## src/rtl/yuv_frame_pkg.sv

```systemverilog
// yuv_frame_pkg: frame memory layout shared by the YUV frame reader and the
// camera capture writer, plus the reader FSM state encoding.
// Word addresses, 64-bit words, 8 samples per word.
// The chroma planes are (H/2)*(V/2) samples each, which is H*V/32 words.
package yuv_frame_pkg;

   localparam int H_ACTIVE_DFLT   = 640;
   localparam int V_ACTIVE_DFLT   = 480;
   localparam int RD_LATENCY_DFLT = 1;

   function automatic int u_base_of(input int h, input int v);
      return h * v / 8;
   endfunction

   function automatic int v_base_of(input int h, input int v);
      return h * v / 8 + h * v / 32;
   endfunction

   localparam int Y_BASE           = 0;
   localparam int U_BASE           = u_base_of(H_ACTIVE_DFLT, V_ACTIVE_DFLT);   // 38400
   localparam int V_BASE           = v_base_of(H_ACTIVE_DFLT, V_ACTIVE_DFLT);   // 48000
   localparam int Y_WORDS_PER_LINE = H_ACTIVE_DFLT / 8;
   localparam int C_WORDS_PER_LINE = H_ACTIVE_DFLT / 16;

   typedef enum logic [2:0] {
      ST_IDLE,
      ST_RD_U,
      ST_RD_V,
      ST_RD_Y,
      ST_WAIT,
      ST_EMIT,
      ST_DONE
   } state_t;

   typedef enum logic [1:0] {
      CAP_U,
      CAP_V,
      CAP_Y
   } cap_t;

endpackage

```

## src/rtl/yuv_word_unpacker.sv

```systemverilog
// yuv_word_unpacker: holds one 64-bit memory word and presents its samples
// one at a time, lowest byte first. A load replaces the word; a shift moves
// the next sample into the output byte lane.
module yuv_word_unpacker (
   input  logic        CLOCK_50,
   input  logic        RESET,
   input  logic        load,
   input  logic        shift,
   input  logic [63:0] din,
   output logic [7:0]  dout
);

   logic [63:0] word_q;

   // Load a fresh word, or step to the next byte lane.
   always_ff @(posedge CLOCK_50 or posedge RESET) begin
      if (RESET) begin
         word_q <= '0;
      end else if (load) begin
         word_q <= din;
      end else if (shift) begin
         word_q <= {8'h00, word_q[63:8]};
      end
   end

   assign dout = word_q[7:0];

endmodule

```

## src/rtl/yuv_frame_reader.sv

```systemverilog
// yuv_frame_reader: reads one YUV 4:2:0 frame from the camera frame memory
// and streams raster-order Y/U/V pixels with a valid/ready handshake.
// Chroma is replicated 2x horizontally and vertically.
// Build option: define YUV_FRAME_READER_GRAY_EN to fetch luma only and
// drive pix_u = pix_v = 8'd128.
//
// state   | meaning
// --------+-----------------------------------------------------------
// IDLE    | waiting for start
// RD_U    | one-cycle read strobe for the group's U word
// RD_V    | one-cycle read strobe for the group's V word
// RD_Y    | one-cycle read strobe for the next 8 luma samples
// WAIT    | memory latency; captures rd_data on the terminal count
// EMIT    | presents 8 pixels, one per handshake
// DONE    | one-cycle frame_done, then back to IDLE
module yuv_frame_reader
   import yuv_frame_pkg::*;
#(
   parameter int H_ACTIVE   = H_ACTIVE_DFLT,
   parameter int V_ACTIVE   = V_ACTIVE_DFLT,
   parameter int RD_LATENCY = RD_LATENCY_DFLT
) (
   input  logic        CLOCK_50,
   input  logic        RESET,
   input  logic        start,
   output logic        busy,
   output logic        frame_done,
   output logic        rd_en,
   output logic [15:0] rd_address,
   input  logic [63:0] rd_data,
   output logic        pix_valid,
   input  logic        pix_ready,
   output logic [7:0]  pix_y,
   output logic [7:0]  pix_u,
   output logic [7:0]  pix_v,
   output logic        pix_sof,
   output logic        pix_eol
);

   localparam logic [15:0] Y_BASE_P  = 16'(Y_BASE);
   localparam logic [15:0] U_BASE_P  = 16'(u_base_of(H_ACTIVE, V_ACTIVE));
   localparam logic [15:0] V_BASE_P  = 16'(v_base_of(H_ACTIVE, V_ACTIVE));
   localparam logic [15:0] Y_WPL     = 16'(H_ACTIVE / 8);
   localparam logic [15:0] C_WPL     = 16'(H_ACTIVE / 16);
   localparam logic [9:0]  COL_LAST  = 10'(H_ACTIVE - 1);
   localparam logic [8:0]  ROW_LAST  = 9'(V_ACTIVE - 1);
   localparam logic [1:0]  WAIT_LOAD = 2'(RD_LATENCY - 1);

`ifdef YUV_FRAME_READER_GRAY_EN
   localparam state_t FIRST_RD = ST_RD_Y;
`else
   localparam state_t FIRST_RD = ST_RD_U;
`endif

   // Geometry must fit the 9-bit row, 10-bit col and 16-bit address space.
   if ((H_ACTIVE % 16) != 0 || (V_ACTIVE % 2) != 0 || H_ACTIVE > 1024 ||
       V_ACTIVE > 512 || (H_ACTIVE * V_ACTIVE * 3 / 16) > 65536 ||
       RD_LATENCY < 1 || RD_LATENCY > 2) begin : g_cfg_bad
      $error("yuv_frame_reader: unsupported geometry or read latency");
   end

   state_t      state_q, state_d;
   cap_t        cap_sel_q;
   logic [1:0]  wait_q;
   logic [8:0]  row_q;
   logic [9:0]  col_q;
   logic        hs;
   logic        cap_now;
   logic        grp_end;
   logic        last_px;
   logic [15:0] y_off;
   logic [15:0] c_off;

   assign hs      = (state_q == ST_EMIT) && pix_ready;
   assign cap_now = (state_q == ST_WAIT) && (wait_q == 2'd0);
   assign grp_end = (col_q[2:0] == 3'd7);
   assign last_px = (col_q == COL_LAST) && (row_q == ROW_LAST);
   assign y_off   = 16'(row_q) * Y_WPL + 16'(col_q[9:3]);
   assign c_off   = 16'(row_q[8:1]) * C_WPL + 16'(col_q[9:4]);

   // State register.
   always_ff @(posedge CLOCK_50 or posedge RESET) begin
      if (RESET) begin
         state_q <= ST_IDLE;
      end else begin
         state_q <= state_d;
      end
   end

   // Next-state: U, V, Y(lo), EMIT 8, Y(hi), EMIT 8 per 16-pixel group.
   always_comb begin
      state_d = state_q;
      case (state_q)
         ST_IDLE: if (start) state_d = FIRST_RD;
         ST_RD_U,
         ST_RD_V,
         ST_RD_Y: state_d = ST_WAIT;
         ST_WAIT: begin
            if (wait_q == 2'd0) begin
               case (cap_sel_q)
                  CAP_U:   state_d = ST_RD_V;
                  CAP_V:   state_d = ST_RD_Y;
                  default: state_d = ST_EMIT;
               endcase
            end
         end
         ST_EMIT: begin
            if (hs && grp_end) begin
               if (last_px) begin
                  state_d = ST_DONE;
               end else if (!col_q[3]) begin
                  state_d = ST_RD_Y;
               end else begin
                  state_d = FIRST_RD;
               end
            end
         end
         ST_DONE: state_d = ST_IDLE;
         default: state_d = ST_IDLE;
      endcase
   end

   // Outputs decoded from the current state and pixel position.
   always_comb begin
      busy       = 1'b0;
      frame_done = 1'b0;
      rd_en      = 1'b0;
      rd_address = '0;
      pix_valid  = 1'b0;
      pix_sof    = 1'b0;
      pix_eol    = 1'b0;
      case (state_q)
         ST_RD_U: begin
            busy       = 1'b1;
            rd_en      = 1'b1;
            rd_address = U_BASE_P + c_off;
         end
         ST_RD_V: begin
            busy       = 1'b1;
            rd_en      = 1'b1;
            rd_address = V_BASE_P + c_off;
         end
         ST_RD_Y: begin
            busy       = 1'b1;
            rd_en      = 1'b1;
            rd_address = Y_BASE_P + y_off;
         end
         ST_WAIT: busy = 1'b1;
         ST_EMIT: begin
            busy      = 1'b1;
            pix_valid = 1'b1;
            pix_sof   = (row_q == 9'd0) && (col_q == 10'd0);
            pix_eol   = (col_q == COL_LAST);
         end
         ST_DONE: frame_done = 1'b1;
         default: ;
      endcase
   end

   // Pixel position, capture target and read-latency down-counter.
   always_ff @(posedge CLOCK_50 or posedge RESET) begin
      if (RESET) begin
         row_q     <= '0;
         col_q     <= '0;
         wait_q    <= '0;
         cap_sel_q <= CAP_Y;
      end else begin
         case (state_q)
            ST_IDLE: begin
               if (start) begin
                  row_q <= '0;
                  col_q <= '0;
               end
            end
            ST_RD_U: begin
               cap_sel_q <= CAP_U;
               wait_q    <= WAIT_LOAD;
            end
            ST_RD_V: begin
               cap_sel_q <= CAP_V;
               wait_q    <= WAIT_LOAD;
            end
            ST_RD_Y: begin
               cap_sel_q <= CAP_Y;
               wait_q    <= WAIT_LOAD;
            end
            ST_WAIT: begin
               if (wait_q != 2'd0) wait_q <= wait_q - 2'd1;
            end
            ST_EMIT: begin
               if (hs) begin
                  if (col_q == COL_LAST) begin
                     col_q <= '0;
                     row_q <= row_q + 9'd1;
                  end else begin
                     col_q <= col_q + 10'd1;
                  end
               end
            end
            default: ;
         endcase
      end
   end

   yuv_word_unpacker u_unp_y (
      .CLOCK_50 (CLOCK_50),
      .RESET    (RESET),
      .load     (cap_now && (cap_sel_q == CAP_Y)),
      .shift    (hs),
      .din      (rd_data),
      .dout     (pix_y)
   );

`ifdef YUV_FRAME_READER_GRAY_EN
   assign pix_u = 8'd128;
   assign pix_v = 8'd128;
`else
   // One chroma sample spans two pixels, so step on odd columns only.
   yuv_word_unpacker u_unp_u (
      .CLOCK_50 (CLOCK_50),
      .RESET    (RESET),
      .load     (cap_now && (cap_sel_q == CAP_U)),
      .shift    (hs && col_q[0]),
      .din      (rd_data),
      .dout     (pix_u)
   );

   yuv_word_unpacker u_unp_v (
      .CLOCK_50 (CLOCK_50),
      .RESET    (RESET),
      .load     (cap_now && (cap_sel_q == CAP_V)),
      .shift    (hs && col_q[0]),
      .din      (rd_data),
      .dout     (pix_v)
   );
`endif

endmodule

```

## config.mk

```make
export PLATFORM = ihp-sg13g2
export DESIGN_NAME = yuv_frame_reader
export DESIGN_NICKNAME = d
export VERILOG_FILES = /design/src/rtl/yuv_frame_pkg.sv /design/src/rtl/yuv_word_unpacker.sv /design/src/rtl/yuv_frame_reader.sv
export SDC_FILE = /design/constraint.sdc
export NUM_CORES = 1
export LEC_CHECK = 0
export ABC_CLOCK_PERIOD_IN_PS = 12850
export BUFFER_PORTS_ARGS = -buffer_cell sg13g2_buf_2
export CORE_ASPECT_RATIO = 1.5
export CORE_UTILIZATION = 40
export CTS_CLUSTER_SIZE = 4
export DETAILED_ROUTE_END_ITERATION = 7
export SYNTH_ARGS = -nofsm -noshare
export SYNTH_HDL_FRONTEND = slang
export SYNTH_SLANG_ARGS = --single-unit
```

## constraint.sdc

```tcl
create_clock -name CLOCK_50 -period 12.85 [get_ports CLOCK_50]
set_clock_uncertainty 0.05 [all_clocks]
set_input_delay 2.57 -clock CLOCK_50 [delete_from_list [all_inputs] [get_ports CLOCK_50]]
set_output_delay 2.57 -clock CLOCK_50 [all_outputs]
set_load 0.05 [all_outputs]
```

==> results.json <==
{
  "hold_path_class": "reg2reg",
  "fin_nets": 1748,
  "grt_max_degree": 9,
  "regArea_um2": 10700,
  "initial_core_util": 0.406,
  "drv_fanout": 0,
  "ys_seq_area_frac": 0.485,
  "drc": 0,
  "ant_nets": 0,
  "rsz0062_at_grt": "false",
  "r2r_setup_slack_ns": 10.11,
  "cts.sinks": 218,
  "antenna_found_initial": 0,
  "hold_viol": 0,
  "grt_pass1_wl_mm": 76.9,
  "path_max_fanout": 8,
  "ys_top_cells_by_area": "dfrbpq_1 49%, nand2_1 9.5%, o21ai_1 6.9%",
  "crit_type": "reg2out",
  "dpl.hpwl_mm": 40.4,
  "outcome": "complete, no violations",
  "synth.most_common_cell": "nand2_1",
  "taps": 0,
  "drt_wl_total_mm": 50.2,
  "clk_pin_slew_ns": 0.02,
  "slew_viol_final": 0,
  "tightestPinTransition_ns": 0.748,
  "fin_crit_ns": 5.21,
  "arrival_ns": 2.59,
  "ios": 114,
  "place_congestion": 0.503,
  "cts_buffer_depth": 3,
  "dr_total_vias": 11200,
  "std_cell_rows": 75,
  "crit_path_max_incr_delay_ns": 0.23,
  "cts_buffers": 64,
  "wl_metal2_mm": 27.2,
  "syn_nets": 1539,
  "drt-pass1-iter-count": 5,
  "hold_slack_ns": 0.230,
  "metal4_length_mm": 3.13,
  "die_x_um": 227,
  "final_core_util": 0.479,
  "wl_metal3_mm": 19.8,
  "peakVddDrop_mv": 3.75,
  "slowest_stage": "dfrbpq_1",
  "wl_per_cell_um": 29.9,
  "grt_use_metal3": 0.124,
  "cts_tree": "done",
  "synth_top_area_frac": 0.485,
  "yosysWarnings": 1,
  "cts_hold_buf": 0,
  "timing.slew.headroom": 0.702,
  "drtIter0Drc": 809,
  "clkLatencyLatePin_ns": 0.28,
  "core-area_um2": 54200,
  "grt_pass1_vias": 10800,
  "fmax_mhz": 192,
  "grtUsageTotal": 0.0908,
  "p_leak_nw": 1920,
  "syn-instance-count": 1471,
  "synth_top_cell_by_area": "dfrbpq_1",
  "finalSetupViolCount": 0,
  "syn_to_final_growth_pct": 17.9,
  "io_buffers": 113,
  "synth_common_cells": "288 x nand2_1, 218 x dfrbpq_1, 167 x o21ai_1, 145 x a21oi_1, 127 x and2_1",
  "syn_area_um2": 22000,
  "cp_common_cell": "buf_1",
  "die-area_um2": 73000,
  "path_delay_family": "simple AND/OR/NAND/NOR gates",
  "antenna_cells": 0,
  "setup_tns_ns": 0,
  "fill_cells": 3238,
  "viasPerCell": 6.66,
  "finalCritPeriodShare": 0.405,
  "htreeDepth": 3,
  "cp.buffers_inverters": 4,
  "critPathRequiredTime_ns": 10.23,
  "critPathCaptureType": "output port",
  "yosys_register_bits": 218,
  "multi_input_area_um2": 9790,
  "top_usage_layer": "Metal2",
  "ys.flop_type": "dfrbpq_1",
  "syn_avg_cell_area_um2": 15.0,
  "cts_resized": 0,
  "grt_use_metal4": 0.00215,
  "cp-start-kind": "register",
  "cellPowerDensity_nw_per_um2": 114,
  "metal2_usage": 0.250,
  "crit_chain": "buf_1, buf_1, buf_1, a21o_1, nand3_1, and3_2, nor4_2, nand3_1, xnor2_1, nor2b_2, mux2_1, nand3b_1, buf_2",
  "ctsRootBufferMaster": "buf_16",
  "synthDistinctLibCells": 38,
  "cts_setup_buffers": 0,
  "drive_above_1_share": 0.113,
  "gr-total-overflow": 0,
  "drv_cap": 0,
  "die_h_um": 322
}
==> area by class of cell <==
class,instances,area share
Clock inverter,1,0.000280
Inverter,36,0.00783
Sequential cell,218,0.411
Multi-Input combinational cell,1067,0.377
Clock buffer,65,0.114
Timing Repair Buffer,293,0.0898
==> sequential cells by signal, summed over array words and instances, names as in the netlist <==
register and flops:
wait_q 2, u_unp_v.word_q 64, u_unp_u.word_q 64, row_q 9, cap_sel_q 2, u_unp_y.word_q 64, state_q 3, col_q 10
==> tightest hold or removal path: stages (launching register included) <==
cell and delay (ns):
dfrbpq_1 0.17, nand2_1 0.03, nand2_1 0.04
==> report_power, final <==
part,internal [W],switching [W],total [W]
Clock,0.000732,0.000267,0.00100
Sequential,0.00130,0.0000982,0.00140
Combinational,0.000199,0.000374,0.000573
Total,0.00223,0.000740,0.00297
==> stage by stage <==
stage	worst slack, ns	area [um2]	cells	total power [W]
2_1_floorplan	6.33	22000	1471	0.00181
5_1_grt	7.42	26000	1680	0.00309
3_5_place_dp	7.93	23000	1614	0.00198
4_1_cts	7.61	26000	1680	0.00298
6_report	7.64	26000	1680	0.00297
3_3_place_gp	7.99	23000	1614	0.00196
==> kinds of logic after synthesis <==
logic type / after synthesis / share of synthesized area
compound gates: 422 / 0.186
xor+xnor: 56 / 0.0369
buf+inv: 186 / 0.0701
flops: 218 / 0.485
mux: 7 / 0.00577
simple gates: 582 / 0.216
==> cell usage in the layout (no fill, tap or decap), types with 65 or more instances in the layout <==
master,Yosys,routed
o21ai_1,167,167
buf_1,115,180
dfrbpq_1,218,218
buf_2,22,113
buf_16,2,65
and2_1,127,127
nand2_1,288,288
a21oi_1,145,145
a22oi_1,89,89
nor2_1,66,66
==> path summary, 6_finish.rpt <==
path | start | depth (start not counted) | end
setup / recovery | row_q[2]$_DFFE_PP0P_ | 13 | rd_address[13]
hold / removal | u_unp_y.word_q[1]$_DFFE_PP0P_ | 2 | u_unp_y.word_q[1]$_DFFE_PP0P_
setup reg to reg | state_q[0]$_DFFE_PP0P_ | 14 | u_unp_v.word_q[54]$_DFFE_PP0P_
hold reg to reg | u_unp_y.word_q[1]$_DFFE_PP0P_ | 2 | u_unp_y.word_q[1]$_DFFE_PP0P_
max in group asynchronous | RESET | 10 | u_unp_v.word_q[60]$_DFFE_PP0P_
min in group asynchronous | RESET | 2 | wait_q[0]$_DFFE_PP0P_
==> layer usage <==
layer / share of wire / vias up
Metal4: 0.062 / 5
Metal3: 0.39 / 460
Metal5: 0.0011 / -
Metal2: 0.54 / 5161
Metal1: - / 5562
No activity file was read; power rests on OpenSTA's default activity.
